--- config.mk ---
export PLATFORM = ihp-sg13g2
export DESIGN_NAME = mm_result_collector
export DESIGN_NICKNAME = d
export VERILOG_FILES = /design/src/rtl/mm_pkg.sv /design/src/rtl/mm_result_regfile.sv /design/src/rtl/mm_result_collector.sv
export SDC_FILE = /design/constraint.sdc
export NUM_CORES = 1
export LEC_CHECK = 0
export ABC_CLOCK_PERIOD_IN_PS = 2150
export BUFFER_PORTS_ARGS = -buffer_cell sg13g2_buf_4
export CAP_MARGIN = 20
export CORE_MARGIN = 20
export CORE_UTILIZATION = 25
export DETAILED_ROUTE_END_ITERATION = 16
export PLACE_DENSITY = 0.51
export SLEW_MARGIN = 20
export SYNTH_ARGS = -nofsm -noshare
export SYNTH_HDL_FRONTEND = slang
export SYNTH_SLANG_ARGS = --single-unit
--- constraint.sdc ---
create_clock -name clk -period 2.15 [get_ports clk]
set_input_delay 0.645 -clock clk [delete_from_list [all_inputs] [get_ports clk]]
set_output_delay 0.645 -clock clk [all_outputs]
set_load 0.1 [all_outputs]
--- src/rtl/mm_pkg.sv ---
// Shared constants and types for the matrix-multiply controller, datapath and collector.
package mm_pkg;

   localparam int unsigned MM_DW = 16;
   localparam int unsigned MM_N  = 9;
   localparam int unsigned MM_IW = 4;
   localparam int unsigned MM_CW = 8;

   // Index value the controller drives when no result is presented
   localparam logic [MM_IW-1:0] MM_IDX_IDLE = 4'b1011;

   typedef enum logic {
      IDLE    = 1'b0,
      COLLECT = 1'b1
   } mm_state_e;

endpackage

--- src/rtl/mm_result_regfile.sv ---
// N-entry result store with per-entry valid bits; one write port, one read port.
module mm_result_regfile
   import mm_pkg::*;
#(
   parameter int unsigned DW = MM_DW,
   parameter int unsigned N  = MM_N,
   parameter int unsigned IW = MM_IW
) (
   input  logic          clk,
   input  logic          reset,
   input  logic          clr,
   input  logic          wr_en,
   input  logic [IW-1:0] wr_idx,
   input  logic [DW-1:0] wr_data,
   input  logic          pop,
   input  logic [IW-1:0] rd_idx,
   output logic [DW-1:0] rd_data,
   output logic          rd_vld,
   output logic [N-1:0]  vld
);

   logic [DW-1:0] mem [N];

   // Data storage; contents are don't-care until the valid bit is set
   always_ff @(posedge clk) begin
      for (int unsigned i = 0; i < N; i++) begin
         if (wr_en && wr_idx == IW'(i)) mem[i] <= wr_data;
      end
   end

   // Valid bits; a write to the entry being popped wins so it stays valid
   always_ff @(posedge clk) begin
      if (reset || clr) begin
         vld <= '0;
      end else begin
         for (int unsigned i = 0; i < N; i++) begin
            if (pop && rd_idx == IW'(i))   vld[i] <= 1'b0;
            if (wr_en && wr_idx == IW'(i)) vld[i] <= 1'b1;
         end
      end
   end

   // Read mux at the read pointer
   always_comb begin
      rd_data = '0;
      rd_vld  = 1'b0;
      for (int unsigned i = 0; i < N; i++) begin
         if (rd_idx == IW'(i)) begin
            rd_data = mem[i];
            rd_vld  = vld[i];
         end
      end
   end

endmodule

--- src/rtl/mm_result_collector.sv ---
// Reorders indexed MAC results into a row-major valid/ready stream with frame status.
module mm_result_collector
   import mm_pkg::*;
#(
   parameter int unsigned DW = MM_DW,
   parameter int unsigned N  = MM_N,
   parameter int unsigned IW = MM_IW,
   parameter int unsigned CW = MM_CW
) (
   input  logic          clk,
   input  logic          reset,
   input  logic          output_set,
   input  logic          mem_clr,
   input  logic [IW-1:0] res_idx,
   input  logic [DW-1:0] res_data,
   output logic [DW-1:0] dout,
   output logic          dout_valid,
   input  logic          dout_ready,
   output logic          dout_last,
   output logic          frame_done,
   output logic [CW-1:0] frame_cnt,
   output logic          busy,
   output logic          err_overrun
);

   mm_state_e     state;
   mm_state_e     state_nxt;
   logic [IW-1:0] rd_ptr;
   logic [N-1:0]  vld;
   logic [DW-1:0] rf_rd_data;
   logic          rf_rd_vld;

   logic          wr_req;
   logic          tgt_vld;
   logic          pop;
   logic          pop_same;
   logic          wr_acc;
   logic          overrun;
   logic          wrap;
   logic          ptr_last;

   mm_result_regfile #(
      .DW (DW),
      .N  (N),
      .IW (IW)
   ) u_regfile (
      .clk     (clk),
      .reset   (reset),
      .clr     (mem_clr),
      .wr_en   (wr_acc),
      .wr_idx  (res_idx),
      .wr_data (res_data),
      .pop     (pop),
      .rd_idx  (rd_ptr),
      .rd_data (rf_rd_data),
      .rd_vld  (rf_rd_vld),
      .vld     (vld)
   );

   // Write/pop arbitration; mem_clr suppresses both
   always_comb begin
      wr_req   = output_set && (res_idx < IW'(N));
      tgt_vld  = 1'b0;
      for (int unsigned i = 0; i < N; i++) begin
         if (res_idx == IW'(i)) tgt_vld = vld[i];
      end
      ptr_last = (rd_ptr == IW'(N - 1));
      pop      = rf_rd_vld && dout_ready && !mem_clr;
      pop_same = pop && (rd_ptr == res_idx);
      wr_acc   = wr_req && !mem_clr && (!tgt_vld || pop_same);
      overrun  = wr_req && !mem_clr && tgt_vld && !pop_same;
      wrap     = pop && ptr_last;
   end

   assign dout       = rf_rd_data;
   assign dout_valid = rf_rd_vld;
   assign dout_last  = rf_rd_vld && ptr_last;
   assign busy       = (state == COLLECT);

   // Read pointer walks 0..N-1 on each transfer
   always_ff @(posedge clk) begin
      if (reset || mem_clr) begin
         rd_ptr <= '0;
      end else if (pop) begin
         rd_ptr <= wrap ? '0 : rd_ptr + IW'(1);
      end
   end

   // Frame completion pulse and wrapping frame counter
   always_ff @(posedge clk) begin
      if (reset) begin
         frame_done <= 1'b0;
         frame_cnt  <= '0;
      end else begin
         frame_done <= wrap;
         if (wrap) frame_cnt <= frame_cnt + CW'(1);
      end
   end

   // Sticky overrun flag, cleared only by reset or flush
   always_ff @(posedge clk) begin
      if (reset || mem_clr) begin
         err_overrun <= 1'b0;
      end else if (overrun) begin
         err_overrun <= 1'b1;
      end
   end

   // FSM state register
   always_ff @(posedge clk) begin
      if (reset) state <= IDLE;
      else       state <= state_nxt;
   end

   // FSM next state; leave COLLECT only once a frame ends with nothing pending
   always_comb begin
      state_nxt = state;
      case (state)
         IDLE:    if (wr_acc) state_nxt = COLLECT;
         COLLECT: if (frame_done && vld == '0 && !wr_acc) state_nxt = IDLE;
         default: state_nxt = IDLE;
      endcase
      if (mem_clr) state_nxt = IDLE;
   end

endmodule
== Word-level counts from Yosys, hierarchy flattened ==
Memory sizes are Yosys's and may differ from the RTL's.
Index checks and enable logic that the tools add are counted.
Word-level totals
  flip-flop bits (word level): 24
  bits in writable memories: 144
  input bits: 25
  logic and storage cells: 183
  memories: 1
Memories
  u_regfile.mem: depth 9, bits a word 16, read ports 9, clocked after Yosys merged registers in 0, write ports 1, RTL line mm_result_regfile.sv:22  | logic [DW-1:0] mem [N];
Cells by class
  add/subtract/negate cells: 2
  $lt $le $gt $ge: 1
  equality and inequality tests: 17
  multiplexer cells: 91
  bitwise operators: 1
  reduce and logical (&&, ||, !) cells: 56
Operator list (count)
  two-way mux 16 bit: 17
  OR reduction 16 bit: 8
  two-way mux 1 bit: 64
  two-way mux 4 bit: 9
  equality test 4 x 3 -> 1 bit, second input constant: 8
  logical AND 1 bit: 29
  nonzero test 2 bit: 9
  equality test 4 x 2 -> 1 bit, second input constant: 4
  logical NOT 9 bit: 1
  adder 8 x 1 -> 8 bit, second input constant: 1
  equality test 4 x 1 -> 1 bit, second input constant: 2
  equality test 4 bit, second input constant: 2
  logical NOT 4 bit: 2
  adder 4 x 1 -> 4 bit, second input constant: 1
  equality test 4 bit: 1
  logical NOT 1 bit: 4
  less-than comparator 4 bit, second input constant: 1
  logical OR 1 bit: 2
  case mux 1 bit (2 select lines): 1
  OR reduction 2 bit: 1
  NOT 1 bit: 1

== Longest topological paths before layout ==
Gate-level depths: netlist of the first run.
  depth in word-level cells: 27
  gate-level depth with buffers: 11
  mapped depth without buffers: 6

== By module ==
From an unflattened synthesis of the first run, not the netlist that was laid out.
Unflattened totals
  cell total of the unflattened synthesis: 701
  area, all modules: 15611.3 µm²
Modules (own cells, without submodules)
  mm_result_regfile: times used 1, cells an instance 607, area an instance 14016.5 µm², seq. area each 7495.3 µm²
  mm_result_collector: times used 1, cells an instance 94, area an instance 1594.9 µm², seq. area each 734.8 µm²

== Worst setup path before layout of the first run ==
Ideal clock, no wire load.
  path type: flip-flop to output port
  from: reg rd_ptr[0]
  to: out dout[3]
  data arrival time: 1.734 ns
  data required time: 1.505 ns
  path slack: -0.229 ns
  cell stages (with the launch flop): 8
  buffers on the path: 3
  cell sequence: dfrbpq_1 -> buf_4 -> nor2_2 -> and2_1 -> buf_1 -> buf_1 -> a221oi_1 -> nand4_1
Between the ends
  word-level cells in the longest chain between the ends: 10
  elaborated cells between the ends (all ways): 18
Ends and longest elaborated chain
  start, declared: RTL line mm_result_collector.sv:28  | logic [IW-1:0] rd_ptr;
  start signal, assigned: RTL line mm_result_collector.sv:85  | rd_ptr <= wrap ? '0 : rd_ptr + IW'(1);
  logical NOT 4 bit: RTL line mm_result_regfile.sv:48  | if (rd_idx == IW'(i)) begin
  two-way mux 16 bit (8 in series): RTL line mm_result_regfile.sv:48
  two-way mux 16 bit *: RTL line mm_result_regfile.sv:48
  end, declared: RTL line mm_result_collector.sv:16  | output logic [DW-1:0] dout,
Mark *: on every way between the ends. The rest lies on a longest branch, timed or not.

== Worst setup path after layout of the first run ==
Same ends and word-level chain as after synthesis.

==> metrics.log, run 1 <==
INFO  metric yosysTopAreaCell = sg13g2_dfrbpq_1
INFO  metric place_inst = between 900 and 1000
INFO  metric worstReg2RegStart = rd_ptr[0]
INFO  metric metal2_routing_resource_usage_after_global_routing = 0.122
INFO  metric run_status = finished with violations
INFO  metric port_buffers = 53
INFO  metric drt-wirelength-per-cell = 31.1 um
INFO  metric nets = 1032
INFO  metric final_gp_congestion = between 0.4 and 0.5
INFO  metric clock-skew-final = 8.45 ps
INFO  metric die_width = roughly 280 um
INFO  metric gr-usage-metal3 = 0.0914
INFO  metric track_usage = 0.0526
INFO  metric number_of_antenna_violations_at_the_first_check_in_global_routing = 0
INFO  metric vias_in_the_first_global_route = 6352
INFO  metric min_from = err_overrun
INFO  metric fill_cells = 3682
INFO  metric vias = 5779
INFO  metric route.detailed.drc = 0
INFO  metric highest_clock_rate = 462 MHz
INFO  metric crit_fanout = 8
INFO  metric area_growth = 30.5%
INFO  metric maximum_number_of_pins_on_one_net_before_global_route_repair = 17
INFO  metric failed_checks = fanout limit, setup timing
INFO  metric worstPathCellList = nor2_2 > buf_1 > nor2b_2 > buf_8 > a22oi_1 > nand4_1 > buf_8
INFO  metric core_area = 0.0578 mm2
INFO  metric finalHoldWorstSlack = 302 ps
INFO  metric site_rows = 63
INFO  metric clk_path_buf_depth = 3
INFO  metric place.detailed.hpwl = 22800 um
INFO  metric cts-buffers-inserted = 49
INFO  metric multi_input_area = 0.00569 mm2
INFO  metric power_density = ~460 mW/mm2
INFO  metric worst_slew_pin_slew = approximately 370 ps
INFO  metric syn-cell-area = 0.0148 mm2
INFO  metric antenna_left = 0
INFO  metric layout-drive-gt1-share = 0.187
INFO  metric clock_tree.htree_level_count = 5
INFO  metric clock_sinks = 168
INFO  metric synth_cells = 679
INFO  metric floorplan_die_area = 0.0802 mm2
INFO  metric avgViaCountPerCell = 5.70
INFO  metric r2r_setup_slack = 190 ps
INFO  metric cp.buffers_inverters = 3
INFO  metric slowest_stage = sg13g2_nand4_1
INFO  metric dpl_worst_slack = 28.5 ps
INFO  metric critical-path-max-stage-delay = 280 ps
INFO  metric synth_area_per_cell = 21.8 um2
INFO  metric area_share_of_the_largest_cell_type_after_synthesis = 0.557
INFO  metric rr_worst_depth = 13
INFO  metric total_congestion_overflow = 0
INFO  metric pin_count = 54
INFO  metric synth_cell_type_count = 35
INFO  metric place_area = 0.0169 mm2
INFO  metric drt_pass1_iterations = 4
INFO  metric detail_route.wirelength = 31600 um
INFO  metric grt_most_used_layer = Metal2
INFO  metric crit_path_frequent_cell = sg13g2_buf_8
INFO  metric die_h = 283 um
INFO  metric clock_tree_from_tritoncts = done
INFO  metric irDropWorstVdd = 7.30 mV
INFO  metric hold_violations = 0
INFO  metric final-max-slew-violation-count = 0
INFO  metric global_route_wire_length_before_repair = 47500 um
INFO  metric gr-usage-metal4 = 0
INFO  metric worstReg2RegEnd = u_regfile.mem[0][5]
INFO  metric postSynth.topFlopCell = sg13g2_dfrbpq_1
INFO  metric clock_tree.root_cell = sg13g2_buf_8
INFO  metric initial_core_util = 0.256
INFO  metric final_cells = 1013
INFO  metric min_path_cells = 2
INFO  metric worst_ep_required_time = 1500 ps
INFO  metric pins_over_their_fanout_limit = 1
INFO  metric timing.final.crit_share = 1.01
INFO  metric tap_cells = 0
INFO  metric worstPathArrival = approximately 1500 ps
INFO  metric setup_repair_after_global_routing_missed_its_margin = true
INFO  metric setup-violations-final = 2
INFO  metric netlist_top_cells_area = sg13g2_dfrbpq_1, sg13g2_mux2_1, sg13g2_a22oi_1
INFO  metric worst_skew_late_latency = 370 ps
INFO  metric worst_hold_path_ep = err_overrun
INFO  metric max-cap-violations = 0
INFO  metric critical_path.startpoint_type = flop
INFO  metric fin_area = 0.0193 mm2
INFO  metric holdBufCountCts = 0
INFO  metric clk_pin_slew = 30 ps
INFO  metric dr.first_iter.drc_count = about 250
INFO  metric synth_seq_cells = 168
INFO  metric slew_headroom = 0.854
INFO  metric synthMostInstantiatedCell = sg13g2_dfrbpq_1
INFO  metric synth_commonest_cells = sg13g2_dfrbpq_1, sg13g2_mux2_1, sg13g2_a22oi_1
INFO  metric critical_path.top_delay_family = simple AND/OR/NAND/NOR gates
INFO  metric fin_crit = roughly 2200 ps
INFO  metric synthesis.yosys.warnings = 2
INFO  metric synth_sequential_area_ratio = 0.557
INFO  metric regArea = 0.00824 mm2
INFO  metric criticalPathCategory = reg -> out
INFO  metric antenna-diode-count = 0
INFO  metric critPathCaptureType = output port
INFO  metric hold_class = reg -> reg
INFO  metric setup_ws = -14.9 ps
INFO  metric leakagePower = 2.55 uW
[metal layers]
| metal | part of all wire | wire length (um) | vias up |
|---|---|---|---|
| Metal5 | 0 | 0 | - |
| Metal4 | 0.016 | 517 | 0 |
| Metal3 | 0.47 | 14900 | 71 |
| Metal2 | 0.51 | 16200 | 2621 |
| Metal1 | - | - | 3087 |
[logic make-up (layout without fill, tap and decap cells)]
| family | count (synthesis) | after routing | share of synthesized area |
|---|---|---|---|
| compound gates | 130 | 130 | 0.0960 |
| flops | 168 | 168 | 0.557 |
| mux | 155 | 155 | 0.190 |
| xor+xnor | 6 | 6 | 0.00589 |
| other cells | 1 | 168 | 0.000491 |
| buf+inv | 76 | 243 | 0.0605 |
| simple gates | 143 | 143 | 0.0899 |
[state kept, by name, summed over array words and instances, names as in the netlist]
name	count
frame_done	1
frame_cnt	8
rd_ptr	4
busy	1
u_regfile.vld	9
u_regfile.mem	144
err_overrun	1
[layout by cell type, fill, tap and decap left out, types with 13 or more instances in the layout]
cell type        instances
sg13g2_buf_2            14
sg13g2_a21o_1           20
sg13g2_buf_16           21
sg13g2_buf_4            49
sg13g2_nand4_1          22
sg13g2_dfrbpq_1        164
sg13g2_tiehi           168
sg13g2_inv_1            13
sg13g2_o21ai_1          19
sg13g2_a22oi_1          57
sg13g2_a21oi_1          22
sg13g2_mux2_1          155
sg13g2_buf_1            70
sg13g2_nor2b_1          13
sg13g2_nand2_1          28
sg13g2_nor2_1           14
sg13g2_buf_8            75
[per-stage QoR]
stage | util | power, uW | setup TNS [ps]
3_3_place_gp | 0.293 | 5550 | -14.7
5_1_grt | 0.334 | 9110 | -1740
3_5_place_dp | 0.293 | 5550 | 0
4_1_cts | 0.330 | 8890 | -608
2_1_floorplan | - | 5360 | -427
6_report | 0.334 | 8840 | -22.9
[power by group]
part	switching [uW]	total, uW	internal [uW]
Combinational	335	667	332
Sequential	128	4890	4760
Clock	1060	3280	2220
Total	1530	8840	7310
[worst max path at each step]
stage               depth (start not counted)  startpoint  slack, ps                   end
floorplan                                   7   rd_ptr[1]        -70               dout[3]
global placement                           10  res_idx[1]         -6  u_regfile.mem[0][10]
detailed placement                         10  res_idx[1]         30  u_regfile.mem[0][10]
CTS                                         6   rd_ptr[2]        -90               dout[3]
global route                                6   rd_ptr[1]       -150               dout[3]
finish                                      7   rd_ptr[0]        -10               dout[3]
[tightest hold or removal path, delay by kind of cell (launching register included)]
| family | cells | cell delay, ps |
|---|---|---|
| AO/OA/AOI/OAI | 1 | 50 |
| buffers and inverters | 1 | 40 |
| flip-flops | 1 | 180 |
[final cells by class]
type / instances / share of cell area
multi-input combinational: 434 / 0.295
timing repair buffer: 180 / 0.133
clock inverter: 8 / 0.00226
sequential: 168 / 0.427
clock buffer: 49 / 0.0780
inverter: 6 / 0.00179
tie: 168 / 0.0632
[repair_timing]
action | CTS | global route
pin swaps | 34 | 24
endpoints found under the setup margin | 18 | 18
setup buffers | 23 | 12
gates resized for setup | 65 | 16
Power figures use the tool's default switching activity.
==> inputs of run 2 (changes only) <==
--- a/config.mk
+++ b/config.mk
@@ -13,4 +13,5 @@
 export DETAILED_ROUTE_END_ITERATION = 16
 export PLACE_DENSITY = 0.51
+export REMOVE_ABC_BUFFERS = 1
 export SLEW_MARGIN = 20
 export SYNTH_ARGS = -nofsm -noshare
==> constraint.sdc (replaced) <==
create_clock -name clk -period 2.15 [get_ports clk]
set_input_delay 0.3225 -clock clk [delete_from_list [all_inputs] [get_ports clk]]
set_output_delay 0.3225 -clock clk [all_outputs]
set_load 0.1 [all_outputs]
==> run 2 against run 1 <==
  * The run ends with fanout limit unresolved
  * Non-clock buffer count shrank 23
  * Count of clock-buffer cells in the layout is the same
  * Die area is the same
  * Total power shrank 0.52%
==> metrics.log, run 2 (synthesis results as in run 1) <==
INFO  metric run_status = finished with violations
INFO  metric failed_checks = fanout limit
INFO  metric dr.first_iter.drc_count = 210 (-15%)
INFO  metric max_ffs_per_register = 144 (unchanged)
INFO  metric power_density = 476 mW/mm2 (+4.0%)
INFO  metric number_of_antenna_violations_at_the_first_check_in_global_routing = 0 (unchanged)
INFO  metric max-cap-violations = 0 (unchanged)
INFO  metric clock_tree_from_tritoncts = done
INFO  metric pins_over_their_fanout_limit = 1 (unchanged)
INFO  metric irDropWorstVdd = 8.20 mV (+12%)
INFO  metric critical_path.startpoint_type = flop
INFO  metric floorplan_die_area = 0.0802 mm2 (unchanged)
INFO  metric site_rows = 63 (unchanged)
INFO  metric place.detailed.hpwl = 23000 um (+1.0%)
INFO  metric worst_skew_late_latency = 380 ps (about the same)
INFO  metric pin_count = 54 (unchanged)
INFO  metric multi_input_area = 0.00567 mm2 (-0.26%)
INFO  metric highest_clock_rate = 497 MHz (+7.7%)
INFO  metric post_route_setup_tns = 0 ps (+22.9 ps)
INFO  metric initial_core_util = 0.256 (unchanged)
INFO  metric nets = 1009 (-2.2%)
INFO  metric regArea = 0.00824 mm2 (unchanged)
INFO  metric area_growth = 24.9%
INFO  metric detail_route.wirelength = 31300 um (-0.93%)
INFO  metric criticalPathCategory = reg -> out
INFO  metric vias = 5686 (-1.6%)
INFO  metric final_gp_congestion = 0.488 (+0.18%)
INFO  metric worstPathArrival = 1690 ps (+170 ps)
INFO  metric top_register = u_regfile.mem
INFO  metric die_h = 283 um (unchanged)
INFO  metric design_power_total = 8790 uW (-0.52%)
INFO  metric fill_cells = 3704 (+0.60%)
INFO  metric fin_area = 0.0185 mm2 (-4.3%)
INFO  metric antenna_left = 0 (unchanged)
INFO  metric worst_ep_required_time = 1830 ps (+330 ps)
INFO  metric die_width = 283 um (unchanged)
INFO  metric clk_pin_slew = 30 ps (about the same)
INFO  metric layout-drive-gt1-share = 0.164 (-0.0229)
INFO  metric place_area = 0.0167 mm2 (-1.6%)
INFO  metric fin_crit = 2010 ps (-154 ps)
INFO  metric core_area = 0.0578 mm2 (unchanged)
INFO  metric vias_in_the_first_global_route = 6095 (-4.0%)
INFO  metric clock_sinks = 168 (unchanged)
INFO  metric antenna-diode-count = 0 (unchanged)
INFO  metric clk_path_buf_depth = 3 (unchanged)
INFO  metric clock_tree.htree_level_count = 5 (unchanged)
INFO  metric maximum_number_of_pins_on_one_net_before_global_route_repair = 17 (unchanged)
INFO  metric worst_slew_pin_slew = 339 ps (-27.9 ps)
INFO  metric clock_tree.root_cell = sg13g2_buf_8
INFO  metric avgViaCountPerCell = 5.74 (+0.68%)
INFO  metric total_congestion_overflow = 0 (unchanged)
INFO  metric layout_common_cells = sg13g2_tiehi, sg13g2_dfrbpq_1, sg13g2_mux2_1
INFO  metric tap_cells = 0 (unchanged)
INFO  metric setup-violations-final = 0 (-2)
INFO  metric critPathCaptureType = output port
INFO  metric mostFrequentLayoutCell = sg13g2_tiehi
INFO  metric setup_repair_after_global_routing_missed_its_margin = false
INFO  metric drt-wirelength-per-cell = 31.6 um (+1.4%)
INFO  metric final-max-slew-violation-count = 0 (unchanged)
INFO  metric track_usage = 0.0518 (-0.000829)
INFO  metric leakagePower = 2.58 uW (+1.2%)
INFO  metric route.detailed.drc = 0 (unchanged)
INFO  metric hold_violations = 0 (unchanged)
INFO  metric holdBufCountCts = 0 (unchanged)
INFO  metric crit_fanout = 6 (-2)
INFO  metric hold_class = in -> reg
INFO  metric clock-skew-final = 16.6 ps (+8.13 ps)
INFO  metric cts-buffers-inserted = 49 (unchanged)
INFO  metric drt_pass1_iterations = 4 (unchanged)
INFO  metric slew_headroom = 0.865 (+0.0111)
INFO  metric port_buffers = 53 (unchanged)
INFO  metric global_route_wire_length_before_repair = 46400 um (-2.4%)
INFO  metric registers_with_the_most_flip_flops = u_regfile.mem x144, u_regfile.vld x9, frame_cnt x8
INFO  metric timing.final.crit_share = 0.935 (-0.0716)
INFO  metric finalHoldWorstSlack = 139 ps (-162 ps)
## run 2: path summary, 6_finish.rpt
kind	depth (start not counted)	slack, ps	startpoint	end
min reg2reg	2	300	err_overrun	err_overrun
max	8	140	rd_ptr[2]	dout[2]
max reg2reg	8	250	rd_ptr[2]	u_regfile.mem[0][69]
min	2	140	res_data[7]	u_regfile.mem[0][87]
## run 2: layout make-up
cell class,count,area share
sequential,168,0.446
multi-input combinational,434,0.307
clock inverter,8,0.00236
tie,168,0.0661
timing repair buffer,157,0.0947
inverter,6,0.00177
clock buffer,49,0.0815
## run 2: routing by layer
layer | wire length (um) | GRT usage
Metal3 | 15500 | 0.0939
Metal5 | 0 | 0
Metal2 | 15600 | 0.115
Metal4 | 226 | 0
## run 2: repair_timing
| action | CTS | global route |
|---|---|---|
| endpoints found under the setup margin | 16 | 14 |
| setup buffers | 1 | 13 |
| pin swaps | 2 | 5 |
| resized for setup | 15 | 16 |
## run 2: per-stage QoR
step	util	instances	worst slack (ps)
after floorplan	-	776	-180
after global placement	0.288	919	158
after detailed placement	0.288	919	168
after CTS	0.316	977	3.82
after global routing	0.319	990	2.23
final	0.319	990	139
## run 2: where the power goes
group / switching [uW] / internal, uW
registers: 132 / 4760
logic: 331 / 296
clock network: 1050 / 2220
total: 1520 / 7270
## run 2: critical path, cell delays in order, from the launching register on
cell	delay [ps]
sg13g2_dfrbpq_2	200
sg13g2_buf_4	90
sg13g2_nor2b_2	110
sg13g2_and2_2	140
sg13g2_buf_2	120
sg13g2_a22oi_1	120
sg13g2_nand4_1	210
sg13g2_a21o_1	170
sg13g2_buf_4	140
==> inputs of run 3 (changes only) <==
Settings changed: CTS_CLUSTER_DIAMETER set to 50, PLACE_DENSITY 0.51 to unset.
==> run 3 against run 2 <==
  * Highest routed layer unchanged
  * Largest power group unchanged
  * Routed wire length is 2.4% lower
  * Global-route usage is 0.15 points lower
  * Largest cell class unchanged
  * Total power increased by 0.14%
  * Fmax grew 0.13%
  * The flow still finishes with violations (fanout limit)
  * Combinational power grew 0.8%
==> metrics.log, run 3 (synthesis results as in run 1) <==
INFO  metric min_path_cells = 2 (unchanged)
INFO  metric clock_tree_from_tritoncts = done
INFO  metric drt-wirelength-per-cell = 31.5 um (-0.10%)
INFO  metric rr_worst_depth = 9 (+1)
INFO  metric max_ffs_per_register = 144 (unchanged)
INFO  metric die_h = 283 um (unchanged)
INFO  metric initial_core_util = 0.256 (unchanged)
INFO  metric highest_clock_rate = 498 MHz (+0.13%)
INFO  metric power.combinational.fraction = 0.072 (about the same)
INFO  metric track_usage = 0.0503 (-0.00153)
INFO  metric dr.first_iter.drc_count = 257 (+22%)
INFO  metric setup-violations-final = 0 (unchanged)
INFO  metric worst_skew_late_latency = 380 ps (about the same)
INFO  metric avgViaCountPerCell = 5.85 (+1.9%)
INFO  metric vias = 5661 (-0.44%)
INFO  metric maximum_number_of_pins_on_one_net_before_global_route_repair = 17 (unchanged)
INFO  metric max-cap-violations = 0 (unchanged)
INFO  metric pins_over_their_fanout_limit = 1 (unchanged)
INFO  metric layout-drive-gt1-share = 0.153 (-0.0106)
INFO  metric design_power_total = 8800 uW (+0.14%)
INFO  metric regArea = 0.00823 mm2 (about the same)
INFO  metric hold_violations = 0 (unchanged)
INFO  metric p_int = 7270 uW (about the same)
INFO  metric clock_tree.root_cell = sg13g2_buf_8
INFO  metric hold_class = in -> reg
INFO  metric total_switching_power = 1530 uW (+0.70%)
INFO  metric final_gp_congestion = 0.485 (-0.45%)
INFO  metric clock_share_of_power = 0.372 (about the same)
INFO  metric leakagePower = 2.59 uW (+0.42%)
INFO  metric clk_path_buf_depth = 3 (unchanged)
INFO  metric number_of_antenna_violations_at_the_first_check_in_global_routing = 0 (unchanged)
INFO  metric final-max-slew-violation-count = 0 (unchanged)
INFO  metric timing.final.crit_share = 0.934 (-0.00118)
INFO  metric worst_hold_path_ep = u_regfile.mem[0][83]
INFO  metric dpl_worst_slack = 222 ps (+54.2 ps)
INFO  metric multi_input_area = 0.00566 mm2 (-0.22%)
INFO  metric core_area = 0.0578 mm2 (unchanged)
INFO  metric tap_cells = 0 (unchanged)
INFO  metric r2r_setup_slack = 320 ps (+70 ps)
INFO  metric drt_pass1_iterations = 4 (unchanged)
INFO  metric antenna_left = 0 (unchanged)
INFO  metric antenna-diode-count = 0 (unchanged)
INFO  metric critPathCaptureType = output port
INFO  metric global_route_wire_length_before_repair = 45900 um (-1.0%)
INFO  metric fin_area = 0.0182 mm2 (-1.4%)
INFO  metric setup_ws = 142 ps (+2.53 ps)
INFO  metric fin_crit = 2010 ps (-2.53 ps)
INFO  metric critical_path_startpoint = rd_ptr[0]
INFO  metric detail_route.wirelength = 30500 um (-2.4%)
INFO  metric swShare = 0.173 (+0.000974)
INFO  metric pin_count = 54 (unchanged)
INFO  metric post_route_setup_tns = 0 ps (unchanged)
INFO  metric failed_checks = fanout limit
INFO  metric cts-buffers-inserted = 49 (unchanged)
INFO  metric clk_pin_slew = 30 ps (about the same)
INFO  metric worst_slew_pin_slew = 337 ps (-2.00 ps)
INFO  metric top_register = u_regfile.mem
INFO  metric criticalPathCategory = reg -> out
INFO  metric floorplan_die_area = 0.0802 mm2 (unchanged)
INFO  metric nets = 986 (-2.3%)
INFO  metric slew_headroom = 0.865 (about the same)
INFO  metric worst_ep_required_time = 1830 ps (about the same)
INFO  metric layout_common_cells = sg13g2_tiehi, sg13g2_dfrbpq_1, sg13g2_mux2_1
INFO  metric clock_tree.htree_level_count = 5 (unchanged)
INFO  metric power_frac_seq = 0.556 (about the same)
INFO  metric clock_sinks = 168 (unchanged)
INFO  metric site_rows = 63 (unchanged)
INFO  metric power_density = 484 mW/mm2 (+1.5%)
INFO  metric worstReg2RegEnd = u_regfile.mem[0][4]
INFO  metric mostFrequentLayoutCell = sg13g2_tiehi
INFO  metric die_width = 283 um (unchanged)
INFO  metric critical_path.startpoint_type = flop
INFO  metric run_status = finished with violations
INFO  metric port_buffers = 53 (unchanged)
INFO  metric min_from = res_data[3]
INFO  metric finalHoldWorstSlack = 139 ps (-0.351 ps)
INFO  metric route.detailed.drc = 0 (unchanged)
INFO  metric registers_with_the_most_flip_flops = u_regfile.mem x144, u_regfile.vld x9, frame_cnt x8
INFO  metric fill_cells = 3719 (+0.40%)
INFO  metric worstReg2RegStart = rd_ptr[2]
INFO  metric place_area = 0.0165 mm2 (-0.90%)
INFO  metric irDropWorstVdd = 5.59 mV (-32%)
INFO  metric area_growth = 23.2%
INFO  metric vias_in_the_first_global_route = 6205 (+1.8%)
INFO  metric total_congestion_overflow = 0 (unchanged)
INFO  metric setup_repair_after_global_routing_missed_its_margin = false
INFO  metric worstPathArrival = 1690 ps (about the same)
INFO  metric crit_fanout = 8 (+2)
INFO  metric place.detailed.hpwl = 22800 um (-1.0%)
INFO  metric clock-skew-final = 14.7 ps (-1.84 ps)
run 3: cell count changes in the layout (fill, tap and decap cells not counted), sizes merged:
cell	before	now
buf	206	183
run 3: stage by stage:
| step | util | std cells |
|---|---|---|
| after floorplan | - | 776 |
| after global placement | 0.286 | 903 |
| after detailed placement | 0.286 | 903 |
| after CTS | 0.313 | 963 |
| after global routing | 0.315 | 967 |
| final | 0.315 | 967 |
run 3: layout make-up:
cell class | count | area share
Clock buffer | 49 | 0.0826
Clock inverter | 8 | 0.00239
Inverter | 6 | 0.00179
Multi-Input combinational cell | 434 | 0.311
Sequential cell | 168 | 0.452
Tie cell | 168 | 0.0670
Timing Repair Buffer | 134 | 0.0830
run 3: worst max-delay path by stage:
stage	end	slack (ps)	cells past startpoint
2_1_floorplan	u_regfile.mem[0][0]	-180	6
3_3_place_gp	u_regfile.mem[0][35]	230	9
3_5_place_dp	u_regfile.mem[0][140]	220	9
4_1_cts	dout[5]	30	8
5_1_grt	dout[7]	4	8
6_report	dout[6]	140	8
run 3: what timing repair did:
| action | in CTS | in global routing |
|---|---|---|
| setup endpoints to repair | 15 | 13 |
| gates resized for setup | 10 | 11 |
| setup buffers | 3 | 4 |
| hold buffers | 0 | 0 |
| pin swaps | 2 | 3 |
run 3: layer usage:
metal   wire length, um  share of wire  GRT usage  vias up
Metal1                -              -          -     2991
Metal4              322          0.011          0        0
Metal5                0              0          0        -
Metal3            15100           0.49     0.0916       54
Metal2            15100           0.49      0.111     2616
run 3: critical path, cell delays in order, from the launching register on:
cell and delay, ps:
sg13g2_dfrbpq_1 220, sg13g2_buf_8 110, sg13g2_nor2_2 140, sg13g2_nor2b_1 230, sg13g2_buf_2 180, sg13g2_a22oi_1 110
sg13g2_nand4_1 70, sg13g2_a21o_1 90, sg13g2_buf_4 160
run 3: power by group through the flow:
stage / registers [uW] / clock network, uW / logic, uW
3_5_place_dp: 4930 / 0 / 625
5_1_grt: 4920 / 3440 / 688
6_report: 4890 / 3280 / 632
4_1_cts: 4890 / 3300 / 634
3_3_place_gp: 4920 / 0 / 617
2_1_floorplan: 4880 / 0 / 451
